[src/rtl/mc_control_unit.sv]
// mc_control_unit: multicycle RV32I control FSM.
// Moves each instruction through FETCH, DECODE, EXECUTE, MEMORY and
// WRITEBACK states over a shared ALU and one unified memory port.
// Ports:
//   clk, rst              clock; asynchronous active-high reset
//   op, funct3, funct7_5  opcode fields from the instruction register
//   zero, lt, ltu         ALU flags (equal, signed less, unsigned less)
//   mem_ready             memory finishes its access this cycle
//   PCWrite, IRWrite, RegWrite, MemWrite   write strobes
//   AdrSrc, ALUSrcA, ALUSrcB, ResultSrc, ImmSrc, ALUControl  datapath selects
//   illegal               high while the FSM sits in ILLEGAL
//   state_dbg             current state code (see localparams below)
// Handshake: a memory access is in flight whenever the FSM is in FETCH,
// MEMREAD or MEMWRITE. It completes in the cycle where mem_ready is high.
// The FSM holds its state and selects until then. mem_ready has no effect
// in any other state.
`timescale 1ns/1ps
module mc_control_unit #(
  parameter bit SHIFT_EN   = 1'b1,
  parameter bit BRANCH_EXT = 1'b1
) (
  input  logic       clk,
  input  logic       rst,
  input  logic [6:0] op,
  input  logic [2:0] funct3,
  input  logic       funct7_5,
  input  logic       zero,
  input  logic       lt,
  input  logic       ltu,
  input  logic       mem_ready,
  output logic       PCWrite,
  output logic       IRWrite,
  output logic       RegWrite,
  output logic       MemWrite,
  output logic       AdrSrc,
  output logic [1:0] ALUSrcA,
  output logic [1:0] ALUSrcB,
  output logic [1:0] ResultSrc,
  output logic [2:0] ImmSrc,
  output logic [3:0] ALUControl,
  output logic       illegal,
  output logic [3:0] state_dbg
);

  localparam logic [3:0] S_FETCH    = 4'd0;
  localparam logic [3:0] S_DECODE   = 4'd1;
  localparam logic [3:0] S_MEMADR   = 4'd2;
  localparam logic [3:0] S_MEMREAD  = 4'd3;
  localparam logic [3:0] S_MEMWB    = 4'd4;
  localparam logic [3:0] S_MEMWRITE = 4'd5;
  localparam logic [3:0] S_EXECR    = 4'd6;
  localparam logic [3:0] S_EXECI    = 4'd7;
  localparam logic [3:0] S_ALUWB    = 4'd8;
  localparam logic [3:0] S_BRANCH   = 4'd9;
  localparam logic [3:0] S_JAL      = 4'd10;
  localparam logic [3:0] S_JALR     = 4'd11;
  localparam logic [3:0] S_JALRWB   = 4'd12;
  localparam logic [3:0] S_LUI      = 4'd13;
  localparam logic [3:0] S_ILLEGAL  = 4'd14;

  logic [3:0] state_q, state_d;
  logic       shift_ok;
  logic       br_legal, br_taken;
  logic [3:0] alu_dec;

  assign state_dbg = state_q;

  // Shift encodings fall into ILLEGAL when the shifter is not built.
  assign shift_ok = SHIFT_EN || !((funct3 == 3'b001) || (funct3 == 3'b101));

  // ALU operation for R/I-type execute. Only R-type (op[5]=1) may select
  // sub, because for addi bit 30 is part of the immediate.
  always_comb begin
    alu_dec = 4'b0000;
    case (funct3)
      3'b000: alu_dec = (op[5] && funct7_5) ? 4'b0001 : 4'b0000;
      3'b001: alu_dec = 4'b0111;
      3'b010: alu_dec = 4'b0101;
      3'b011: alu_dec = 4'b0110;
      3'b100: alu_dec = 4'b0100;
      3'b101: alu_dec = funct7_5 ? 4'b1001 : 4'b1000;
      3'b110: alu_dec = 4'b0011;
      3'b111: alu_dec = 4'b0010;
      default: alu_dec = 4'b0000;
    endcase
  end

  // Branch condition from the rs1-rs2 subtraction flags.
  always_comb begin
    br_legal = 1'b1;
    br_taken = 1'b0;
    case (funct3)
      3'b000: br_taken = zero;
      3'b001: br_taken = !zero;
      3'b100: br_taken = lt;
      3'b101: br_taken = !lt;
      3'b110: br_taken = ltu;
      3'b111: br_taken = !ltu;
      default: br_legal = 1'b0;
    endcase
    if (!BRANCH_EXT && funct3[2]) br_legal = 1'b0;
  end

  always_comb begin
    state_d = state_q;
    case (state_q)
      S_FETCH:  if (mem_ready) state_d = S_DECODE;
      S_DECODE: begin
        case (op)
          7'b0000011, 7'b0100011: state_d = S_MEMADR;
          7'b0110011: state_d = shift_ok ? S_EXECR : S_ILLEGAL;
          7'b0010011: state_d = shift_ok ? S_EXECI : S_ILLEGAL;
          7'b1100011: state_d = S_BRANCH;
          7'b1101111: state_d = S_JAL;
          7'b1100111: state_d = (funct3 == 3'b000) ? S_JALR : S_ILLEGAL;
          7'b0110111: state_d = S_LUI;
          default:    state_d = S_ILLEGAL;
        endcase
      end
      S_MEMADR: begin
        if (funct3 == 3'b010) state_d = op[5] ? S_MEMWRITE : S_MEMREAD;
        else                  state_d = S_ILLEGAL;
      end
      S_MEMREAD:  if (mem_ready) state_d = S_MEMWB;
      S_MEMWB:    state_d = S_FETCH;
      S_MEMWRITE: if (mem_ready) state_d = S_FETCH;
      S_EXECR, S_EXECI, S_JAL, S_LUI: state_d = S_ALUWB;
      S_ALUWB:    state_d = S_FETCH;
      S_BRANCH:   state_d = br_legal ? S_FETCH : S_ILLEGAL;
      S_JALR:     state_d = S_JALRWB;
      S_JALRWB:   state_d = S_FETCH;
      S_ILLEGAL:  state_d = S_ILLEGAL;
      default:    state_d = S_ILLEGAL;
    endcase
  end

  always_ff @(posedge clk or posedge rst) begin
    if (rst) state_q <= S_FETCH;
    else     state_q <= state_d;
  end

  // Immediate format depends on the opcode only.
  always_comb begin
    ImmSrc = 3'b000;
    case (op)
      7'b0100011: ImmSrc = 3'b001;
      7'b1100011: ImmSrc = 3'b010;
      7'b1101111: ImmSrc = 3'b011;
      7'b0110111: ImmSrc = 3'b100;
      default:    ImmSrc = 3'b000;
    endcase
  end

  always_comb begin
    PCWrite    = 1'b0;
    IRWrite    = 1'b0;
    RegWrite   = 1'b0;
    MemWrite   = 1'b0;
    AdrSrc     = 1'b0;
    ALUSrcA    = 2'b00;
    ALUSrcB    = 2'b00;
    ResultSrc  = 2'b00;
    ALUControl = 4'b0000;
    illegal    = 1'b0;
    case (state_q)
      S_FETCH: begin
        ALUSrcB   = 2'b10;
        ResultSrc = 2'b10;
        IRWrite   = mem_ready;
        PCWrite   = mem_ready;
      end
      S_DECODE: begin
        ALUSrcA = 2'b01;
        ALUSrcB = 2'b01;
      end
      S_MEMADR: begin
        ALUSrcA = 2'b10;
        ALUSrcB = 2'b01;
      end
      S_MEMREAD: AdrSrc = 1'b1;
      S_MEMWB: begin
        ResultSrc = 2'b01;
        RegWrite  = 1'b1;
      end
      S_MEMWRITE: begin
        AdrSrc   = 1'b1;
        MemWrite = 1'b1;
      end
      S_EXECR: begin
        ALUSrcA    = 2'b10;
        ALUControl = alu_dec;
      end
      S_EXECI: begin
        ALUSrcA    = 2'b10;
        ALUSrcB    = 2'b01;
        ALUControl = alu_dec;
      end
      S_ALUWB: RegWrite = 1'b1;
      S_BRANCH: begin
        ALUSrcA    = 2'b10;
        ALUControl = 4'b0001;
        PCWrite    = br_taken && br_legal;
      end
      // PC takes the target already in ALUOut while the ALU forms OldPC+4.
      S_JAL: begin
        ALUSrcA = 2'b01;
        ALUSrcB = 2'b10;
        PCWrite = 1'b1;
      end
      S_JALR: begin
        ALUSrcA   = 2'b10;
        ALUSrcB   = 2'b01;
        ResultSrc = 2'b10;
        PCWrite   = 1'b1;
      end
      S_JALRWB: begin
        ALUSrcA   = 2'b01;
        ALUSrcB   = 2'b10;
        ResultSrc = 2'b10;
        RegWrite  = 1'b1;
      end
      S_LUI: begin
        ALUSrcA = 2'b11;
        ALUSrcB = 2'b01;
      end
      S_ILLEGAL: illegal = 1'b1;
      default: illegal = 1'b1;
    endcase
    // The state flop resets asynchronously to FETCH, but FETCH strobes
    // follow mem_ready. Mask them so nothing fires while rst is held.
    if (rst) begin
      PCWrite  = 1'b0;
      IRWrite  = 1'b0;
      RegWrite = 1'b0;
      MemWrite = 1'b0;
      illegal  = 1'b0;
    end
  end

endmodule

[config.mk]
export PLATFORM = asap7
export DESIGN_NAME = mc_control_unit
export DESIGN_NICKNAME = d
export VERILOG_FILES = /design/src/rtl/mc_control_unit.sv
export SDC_FILE = /design/constraint.sdc
export NUM_CORES = 1
export LEC_CHECK = 0
export BUFFER_PORTS_ARGS = -buffer_cell BUFx2_ASAP7_75t_R
export CELL_PAD_IN_SITES_DETAIL_PLACEMENT = 0
export CELL_PAD_IN_SITES_GLOBAL_PLACEMENT = 1
export CORE_MARGIN = 1
export CORE_UTILIZATION = 37
export CORNER = TC
export DETAILED_ROUTE_END_ITERATION = 10
export HOLD_SLACK_MARGIN = 6.0
export PLACE_DENSITY = 0.92
export SYNTH_ARGS = -nofsm -noshare
export SYNTH_HDL_FRONTEND = slang
export SYNTH_SLANG_ARGS = --single-unit
[constraint.sdc]
# times in ps, capacitances in fF
create_clock -name clk -period 330 [get_ports clk]
set_input_delay 16.5 -clock clk [delete_from_list [all_inputs] [get_ports clk]]
set_output_delay 16.5 -clock clk [all_outputs]
set_load 10 [all_outputs]
==> results of run 1 <==
through the flow:
step	setup WS, ps	hold slack (ps)
floorplan	25.4	7.58
global placement	60.0	31.9
detailed placement	53.0	31.6
CTS	33.3	12.8
global route	25.2	13.8
finish	31.8	13.3
placed cells by master (no fill, tap or decap), drive strengths merged:
master / synthesis / routed
OR3: 6 / 6
AND5: 3 / 3
OA211: 5 / 5
OR4: 5 / 5
NAND2: 7 / 7
AND2: 15 / 15
OAI21: 2 / 2
AND4: 7 / 7
AOI22: 1 / 1
OAI22: 1 / 1
OR5: 3 / 3
XOR2: 3 / 3
DFFASRHQN: 4 / 4
AOI211: 1 / 1
AOI21: 2 / 2
BUF: 11 / 47
AND3: 12 / 12
NOR2: 4 / 4
AO221: 1 / 1
NOR3: 1 / 1
OR2: 2 / 2
AO32: 3 / 3
OA21: 7 / 7
INV: 18 / 18
AO21: 14 / 14
TIEHI: 1 / 4
XNOR2: 1 / 1
cells by family (layout without fill, tap and decap cells):
family	Yosys count	count (layout)	share of synthesized area [%]
flops	4	4	10.4
simple gates	65	65	44.3
other cells	1	4	0.301
xor+xnor	4	4	4.51
buf+inv	29	65	13.2
compound gates	37	37	27.2
layer usage:
layer / share of wire (%) / track usage [%] / vias up
M1: - / - / 576
M2: 36 / 13.2 / 748
M3: 50 / 13.8 / 92
M4: 9.5 / 1.66 / 18
M5: 4.3 / 2.51 / 0
M6: 0 / 0 / 0
M7: 0 / 0 / -
critical path: cells and delay by family (launching register included):
| family | cells | cell delay, ps |
|---|---|---|
| buffers and inverters | 2 | 77 |
| AND/OR/NAND/NOR | 2 | 74 |
| flip-flops | 1 | 94 |
worst min-delay path by stage:
stage | depth (start not counted) | from | endpoint | slack [ps]
2_1_floorplan | 1 | rst | state_dbg[0]$_DFFE_PP0P_ | 8
3_3_place_gp | 2 | rst | state_dbg[1]$_DFFE_PP0P_ | 32
3_5_place_dp | 2 | rst | state_dbg[1]$_DFFE_PP0P_ | 32
4_1_cts | 3 | rst | state_dbg[1]$_DFFE_PP0P_ | 13
5_1_grt | 3 | rst | state_dbg[0]$_DFFE_PP0P_ | 14
6_report | 3 | rst | state_dbg[1]$_DFFE_PP0P_ | 13
Yosys cell counts (4+ instances only):
library cell	count	area share, %
AND2x2	14	8.4
AO21x1	14	8.4
INVx1	14	4.2
AND3x1	12	7.2
NAND2x1	7	4.2
OA21x2	7	4.9
AND4x1	6	4.2
BUFx2	5	2.5
OA211x2	5	4.0
OR3x1	5	3.0
DFFASRHQNx1	4	10
OR4x1	4	2.8
power breakdown:
group          total, mW  switching, mW  internal [mW]
clock             0.0147        0.00557        0.00913
combinational     0.0199         0.0109        0.00897
sequential        0.0112              0         0.0112
final cells by class:
| cell class | instances | area, um2 | area share [%] |
|---|---|---|---|
| multi-input combinational | 106 | 11.1 | 60.0 |
| timing repair buffer | 44 | 3.32 | 18.0 |
| sequential | 4 | 1.52 | 8.23 |
| tap | 44 | 1.28 | 6.96 |
| inverter | 18 | 0.860 | 4.67 |
| clock buffer | 3 | 0.219 | 1.19 |
| tie | 4 | 0.175 | 0.949 |
==> qor.txt, run 1 <==
critical-path cell list -> INVx1 -> AND3x1 -> AND4x1 -> BUFx2
status -> completed
Final HPWL DP -> 294 um
worst skew pair latency -> 34 ps
io pins -> 40
Tot GR Track Use -> 6.46%
pwr dens -> 2490 mW/mm2
Peak VDD IR -> 0.835 mV
Slowest Stage Delay on Critical Path -> 94 ps
Clock Skew -> 1.44 ps
clk sinks -> 4
antenna-violating nets left -> 0
post-synthesis sequential area ratio -> 10.4%
endpoints failing hold -> 0
PortBufs -> 39
CTS clk-pin slew, worst paths -> 10 ps
ys async rst share -> 100%
Top FF cell, synth -> DFFASRHQNx1
CTS Hold Bufs -> 1
slew margin rel. -> 64.6%
cells after synthesis -> 140
height of the die -> 8.27 um
R2R Setup Slk -> 53 ps
initial core utilization -> 39.4%
largest net degree at the start of global routing -> 15
Worst path slowest cell -> DFFASRHQNx1
kind of end point of the critical path -> output pin
nets@finish -> 198
Cell variety after synth -> 38
vias in the first global route -> 1,415
total wire length -> 349 um
critical-path maximum fanout -> 10
WL M4 -> 33 um
area grow syn2layout -> 26.8%
drt first pass iters -> 2
Filler Cells Inserted -> 224
Slew Limit Fails -> 0
wl on M2 -> 124 um
Ant. Diodes -> 0
post-CTS sizing -> 0
Worst-Margin Slew -> 113 ps
reg2reg path depth -> 6
share of cells above drive strength 1 -> 49.2%
max_cap viols -> 0
WL M3 -> 175 um
Post-CTS Setup Inserts -> 0
Critical Path Source Type -> flop
die width -> 8.27 um
GPL Wtd Cong -> 0.485
Lkg Pwr -> 18.5 nW
Tcrit/Tclk final -> 90.4%
Achievable Freq -> 3350 MHz
routed wire length per instance -> 1.57 um
crit path time final -> 298 ps
clock root cell -> BUFx2
CP Capture Point -> ALUControl[3]
CTS tree -> done
FF+latch count, synth -> 4
unrepaired setup endpoints after global routing -> false
worst-case clock buffer depth -> 2
vias per cell -> 6.43
Worst EP arrival -> 282 ps
design area -> 18.4 um2
grt total ovfl -> 0
H-Tree Depth -> 1
max reg flops -> 4
HP Class -> input pin to async pin
launching point of the worst reg2reg path -> state_dbg[1]$_DFFE_PP0P_
Site Rows -> 22
first-pass GRT wire length -> 591 um
Crit Path Category -> flop to output pin
Residual DRC -> 0
vias post-DR -> 1,434
Num CTS Buffers -> 3
Req. time, crit path -> 314 ps
crit path from -> state_dbg[1]$_DFFE_PP0P_
Setup Viol. Count Final -> 0
Core ar. -> 36.9 um2
Inst Count DP -> 219
R2R Path End -> state_dbg[2]$_DFFE_PP0P_
area post-placement -> 18.1 um2
number of DRC markers in iteration 0 -> 17
setup tns final -> 0 ps
Synth Area per Inst -> 0.104 um2
power consumption -> 45.8 uW
Cell Count, Final, Fillers Out -> 223
die area -> 68.3 um2
cell area after synthesis -> 14.5 um2
synth warn -> 1
final core utilization -> 50.0%
Note: power is estimated with default switching activity, not from simulation.
==> run 2, diff against run 1 <==
Settings changed: SLEW_MARGIN set to 40.
Clock period 330 ps to 310 ps, I/O delays scaled along.
==> run 2 against run 1 <==
Net effect:
- cell count is 0.45% higher
- clock skew is 0.43 ps higher
- global-route usage up 0.16 points
- sequential cell count unchanged
- sequential power increased by 6%
==> qor.txt, run 2 (synthesis results as in run 1) <==
die width -> 8.27 um (unchanged)
share of cells above drive strength 1 -> 49.4% (+0.28 points)
routed wire length per instance -> 1.59 um (+1.8%)
Lkg Pwr -> 18.5 nW (unchanged)
io pins -> 40 (unchanged)
slew margin rel. -> 66.1% (+1.5 points)
Clock Skew -> 1.86 ps (+0.428 ps)
antenna-violating nets left -> 0 (unchanged)
commonest non-fill, non-tap cells in the layout -> BUFx2 (43), INVx1 (14), AND2x2 (14), AO21x1 (14), AND3x1 (12)
Worst EP arrival -> 279 ps (-3 ps)
setup tns final -> 0 ps (unchanged)
Crit Path Category -> flop to output pin
drt first pass iters -> 2 (unchanged)
Final WS setup -> 15.8 ps (-15.9 ps)
Post-CTS Setup Inserts -> 0 (unchanged)
max reg flops -> 4 (unchanged)
unrepaired setup endpoints after global routing -> false
Tot GR Track Use -> 6.62% (+0.16 points)
Sw Share -> 36.3% (+0.30 points)
Residual DRC -> 0 (unchanged)
initial core utilization -> 39.4% (unchanged)
worst skew pair latency -> 35 ps (about the same)
net switching power -> 17.8 uW (+7.9%)
Core ar. -> 36.9 um2 (unchanged)
WHS -> 11.7 ps (-1.60 ps)
largest net degree at the start of global routing -> 16 (+1)
Post-Place Worst Slack -> 32.4 ps (-20.6 ps)
Critical Path Source Type -> flop
Site Rows -> 22 (unchanged)
number of DRC markers in iteration 0 -> 28 (+11)
GPL Wtd Cong -> 0.503 (+3.7%)
first-pass GRT wire length -> 588 um (-0.51%)
commonest non-fill, non-tap cell in the layout -> BUFx2
Cell Count, Final, Fillers Out -> 224 (+0.45%)
Tcrit/Tclk final -> 94.9%
CTS clk-pin slew, worst paths -> 10 ps (about the same)
height of the die -> 8.27 um (unchanged)
Ant. Diodes -> 0 (unchanged)
Filler Cells Inserted -> 208 (-7.1%)
crit path time final -> 294 ps
endpoints failing hold -> 0 (unchanged)
grt total ovfl -> 0 (unchanged)
power share of the clock group -> 32.2% (+0.2 points)
Comb pwr share -> 43.5% (about the same)
launching point of the worst reg2reg path -> state_dbg[1]$_DFFE_PP0P_
total wire length -> 357 um (+2.3%)
R2R Setup Slk -> 31 ps (-23 ps)
R2R Path End -> state_dbg[2]$_DFFE_PP0P_
vias per cell -> 6.29 (-2.3%)
reg2reg path depth -> 6 (unchanged)
final core utilization -> 50.0% (+0.079 points)
die area -> 68.3 um2 (unchanged)
Req. time, crit path -> 295 ps (-19 ps)
CTS tree -> done
Final HPWL DP -> 290 um (-1.3%)
max_cap viols -> 0 (unchanged)
power consumption -> 49.0 uW (+7.0%)
Setup Viol. Count Final -> 0 (unchanged)
worst-case clock buffer depth -> 2 (unchanged)
post-CTS sizing -> 0 (unchanged)
clk sinks -> 4 (unchanged)
clock root cell -> BUFx2
Flop pwr share -> 24.4% (about the same)
HP Class -> input pin to async pin
design area -> 18.5 um2 (+0.16%)
Slew Limit Fails -> 0 (unchanged)
status -> completed
H-Tree Depth -> 1 (unchanged)
area grow syn2layout -> 27.0%
Inst Count DP -> 220 (+0.46%)
internal power -> 31.2 uW (+6.5%)
vias in the first global route -> 1,356 (-4.2%)
kind of end point of the critical path -> output pin
nets@finish -> 199 (+0.51%)
PortBufs -> 39 (unchanged)
area post-placement -> 18.2 um2 (+0.16%)
vias post-DR -> 1,408 (-1.8%)
Achievable Freq -> 3400 MHz
Num CTS Buffers -> 3 (unchanged)
Worst-Margin Slew -> 108 ps (-4.92 ps)
pwr dens -> 2660 mW/mm2 (+6.8%)
Peak VDD IR -> 0.777 mV (-7.0%)
critical-path maximum fanout -> 10 (unchanged)
-- run 2: cell types whose count changed in the layout (fill, tap and decap cells not counted) --
cell,before,now
BUFx3,3,5
BUFx6f,1,0
-- run 2: worst max-delay path, cell delays in order, from the launching register on --
cell and delay, ps:
DFFASRHQNx1 91, INVx1 40, AND3x1 41, AND4x1 33, BUFx2 38
-- run 2: routing by layer --
metal	routed length, um	track usage, %	up-vias	share of wire, %
M3	175	13.3	92	49
M5	18	3.48	0	5.0
M6	0	0	0	0
M4	29	1.47	19	8.1
M7	0	0	-	0
M2	134	13.9	719	38
M1	-	-	578	-
-- run 2: how the worst max path moves through the flow --
stage | startpoint | endpoint | cells after the start
floorplan | state_dbg[1]$_DFFE_PP0P_ | ALUControl[3] | 4
finish | state_dbg[1]$_DFFE_PP0P_ | ALUControl[3] | 4
global route | state_dbg[1]$_DFFE_PP0P_ | ALUControl[3] | 4
global placement | state_dbg[1]$_DFFE_PP0P_ | state_dbg[2]$_DFFE_PP0P_ | 6
CTS | state_dbg[1]$_DFFE_PP0P_ | ALUControl[3] | 4
detailed placement | state_dbg[1]$_DFFE_PP0P_ | state_dbg[2]$_DFFE_PP0P_ | 6
-- run 2: what timing repair did --
item | CTS | global route
hold endpoints to repair | 4 | 0
setup endpoints to repair | 0 | 0
hold buffers | 1 | 0
-- run 2: final cells by class --
type / instances / area, um2 / area share (%)
Sequential cell: 4 / 1.52 / 8.21
Inverter: 18 / 0.860 / 4.66
Timing Repair Buffer: 45 / 3.35 / 18.2
Clock buffer: 3 / 0.219 / 1.18
Tap cell: 44 / 1.28 / 6.95
Multi-Input combinational cell: 106 / 11.1 / 59.9
Tie cell: 4 / 0.175 / 0.948
-- run 2: power by group through the flow --
| stage | Sequential, mW | Clock [mW] | Combinational (mW) |
|---|---|---|---|
| 5_1_grt | 0.0119 | 0.0170 | 0.0223 |
| 3_5_place_dp | 0.0121 | 0 | 0.0210 |
| 3_3_place_gp | 0.0121 | 0 | 0.0207 |
| 6_report | 0.0119 | 0.0158 | 0.0213 |
| 4_1_cts | 0.0119 | 0.0159 | 0.0212 |
| 2_1_floorplan | 0.0121 | 0 | 0.0153 |
==> run 3, diff against run 2 <==
Settings changed: BUFFER_PORTS_ARGS -buffer_cell BUFx2_ASAP7_75t_R to unset, CORE_UTILIZATION 37 to 40, DONT_BUFFER_PORTS set to 1, PLACE_DENSITY 0.92 to 0.84.
==> run 3 against run 2 <==
Net effect:
- clock skew is essentially flat
- routed wire length is 2.8% lower
- non-clock buffer count is 30 lower
- final area fell by 9.6%
- sequential power barely moved
- worst hold slack got worse by 2.9 ps
- combinational power decreased by 32%
- cell count fell by 13%
- global-route usage is 0.065 points lower
==> qor.txt, run 3 (synthesis results as in run 1) <==
number of DRC markers in iteration 0 -> 33 (+18%)
kind of end point of the critical path -> output pin
Residual DRC -> 0 (unchanged)
Final HPWL DP -> 281 um (-3.3%)
WHS -> 8.82 ps (-2.90 ps)
die area -> 64.4 um2 (-5.7%)
status -> completed
Hold Crit Endpoint -> state_dbg[2]$_DFFE_PP0P_
endpoints failing hold -> 0 (unchanged)
nets@finish -> 169 (-15%)
Filler Cells Inserted -> 210 (+0.96%)
vias post-DR -> 1,302 (-7.5%)
Tot GR Track Use -> 6.55% (-0.065 points)
drt first pass iters -> 3 (+1)
PortBufs -> 0 (-100%)
Site Rows -> 22 (unchanged)
max reg flops -> 4 (unchanged)
Worst EP arrival -> 278 ps (about the same)
Clock Skew -> 1.84 ps (-0.0278 ps)
antenna-violating nets left -> 0 (unchanged)
clock root cell -> BUFx2
launching point of the worst reg2reg path -> state_dbg[1]$_DFFE_PP0P_
HP Class -> input pin to flop
pwr dens -> 2510 mW/mm2 (-5.4%)
Slew Limit Fails -> 0 (unchanged)
commonest non-fill, non-tap cells in the layout -> INVx1 (14), AND2x2 (14), AO21x1 (14)
routed wire length per instance -> 1.79 um (+12%)
Worst-Margin Slew -> 105 ps (-3.49 ps)
slew margin rel. -> 67.2% (+1.1 points)
hold path depth -> 3
io pins -> 40 (unchanged)
Critical Path Source Type -> flop
Crit Path Category -> flop to output pin
Tcrit/Tclk final -> 94.5% (-0.37 points)
grt total ovfl -> 0 (unchanged)
Achievable Freq -> 3410 MHz (+0.39%)
Req. time, crit path -> 295 ps (about the same)
worst-case clock buffer depth -> 2 (unchanged)
height of the die -> 8.03 um (-2.9%)
Setup Viol. Count Final -> 0 (unchanged)
Ant. Diodes -> 0 (unchanged)
worst skew pair latency -> 34 ps (about the same)
vias per cell -> 6.71 (+6.8%)
share of cells above drive strength 1 -> 39.3% (-10 points)
R2R Path End -> state_dbg[2]$_DFFE_PP0P_
crit path time final -> 293 ps (-1.16 ps)
setup tns final -> 0 ps (unchanged)
CTS clk-pin slew, worst paths -> 10 ps (about the same)
area grow syn2layout -> 14.7%
max_cap viols -> 0 (unchanged)
first-pass GRT wire length -> 574 um (-2.4%)
post-CTS sizing -> 0 (unchanged)
vias in the first global route -> 1,297 (-4.4%)
Lkg Pwr -> 17.1 nW (-7.6%)
total wire length -> 347 um (-2.8%)
GPL Wtd Cong -> 0.517 (+2.7%)
Hold Crit Start -> op[3]
R2R Setup Slk -> 40 ps (+9 ps)
clk sinks -> 4 (unchanged)
H-Tree Depth -> 1 (unchanged)
CTS tree -> done
largest net degree at the start of global routing -> 16 (unchanged)
Peak VDD IR -> 0.926 mV (+19%)
critical-path maximum fanout -> 13 (+3)
reg2reg path depth -> 6 (unchanged)
die width -> 8.03 um (-2.9%)
Num CTS Buffers -> 3 (unchanged)
initial core utilization -> 40.8% (+1.4 points)
Post-CTS Setup Inserts -> 0 (unchanged)
Core ar. -> 35.6 um2 (-3.5%)
unrepaired setup endpoints after global routing -> false
==> run 3: cell types whose count changed in the layout (fill, tap and decap cells not counted), sizes merged <==
cell  before  now
BUF       48   18
==> run 3: layout make-up <==
| class | instances | area [um2] | share of cell area [%] |
|---|---|---|---|
| multi-input combinational | 106 | 11.1 | 66.3 |
| inverter | 18 | 0.860 | 5.16 |
| timing repair buffer | 15 | 1.57 | 9.44 |
| tap | 44 | 1.28 | 7.69 |
| clock buffer | 3 | 0.219 | 1.31 |
| tie | 4 | 0.175 | 1.05 |
| sequential | 4 | 1.52 | 9.09 |
==> run 3: stage by stage <==
stage	cell area [um2]	utilization, %	power [mW]	std cells	setup slack [ps]
final	16.7	46.8	0.0419	194	17.0
after global routing	16.7	46.8	0.0433	194	8.39
after CTS	16.7	46.8	0.0419	194	17.3
after detailed placement	16.3	45.8	0.0261	189	35.9
after global placement	16.3	45.8	0.0258	189	40.9
after floorplan	14.7	-	0.0275	143	6.41
==> run 3: power by group <==
group,total [mW],internal (mW),switching [mW]
clock,0.0155,0.00972,0.00579
combinational,0.0145,0.00696,0.00749
sequential,0.0119,0.0119,0
==> run 3: worst max-delay path, stage by stage (launching register included) <==
cell and delay [ps]:
DFFASRHQNx1 98, INVx2 32, BUFx3 39, OA21x2 27, AO21x1 21, BUFx6f 24
==> run 3: routing by layer <==
layer	share of wire (%)	routed length [um]	track usage, %
M4	12	41	2.64
M3	49	170	13.5
M7	0	0	0
M5	4.6	16	2.51
M6	0	0	0
M2	34	119	13.2
==> run 3: timing repair <==
item                                   CTS  global route
hold buffers                             2             0
setup endpoints to repair                0             0
endpoints found under the hold margin    4             0
==> run 3: how the worst max path moves through the flow <==
stage	from	endpoint	depth (start not counted)	slack (ps)
floorplan	state_dbg[1]$_DFFE_PP0P_	ALUControl[3]	4	6
global placement	state_dbg[1]$_DFFE_PP0P_	state_dbg[2]$_DFFE_PP0P_	6	41
detailed placement	state_dbg[1]$_DFFE_PP0P_	state_dbg[2]$_DFFE_PP0P_	6	36
CTS	state_dbg[0]$_DFFE_PP0P_	ALUSrcA[1]	5	17
global route	state_dbg[0]$_DFFE_PP0P_	ALUSrcA[1]	5	8
finish	state_dbg[0]$_DFFE_PP0P_	ALUSrcA[1]	5	17
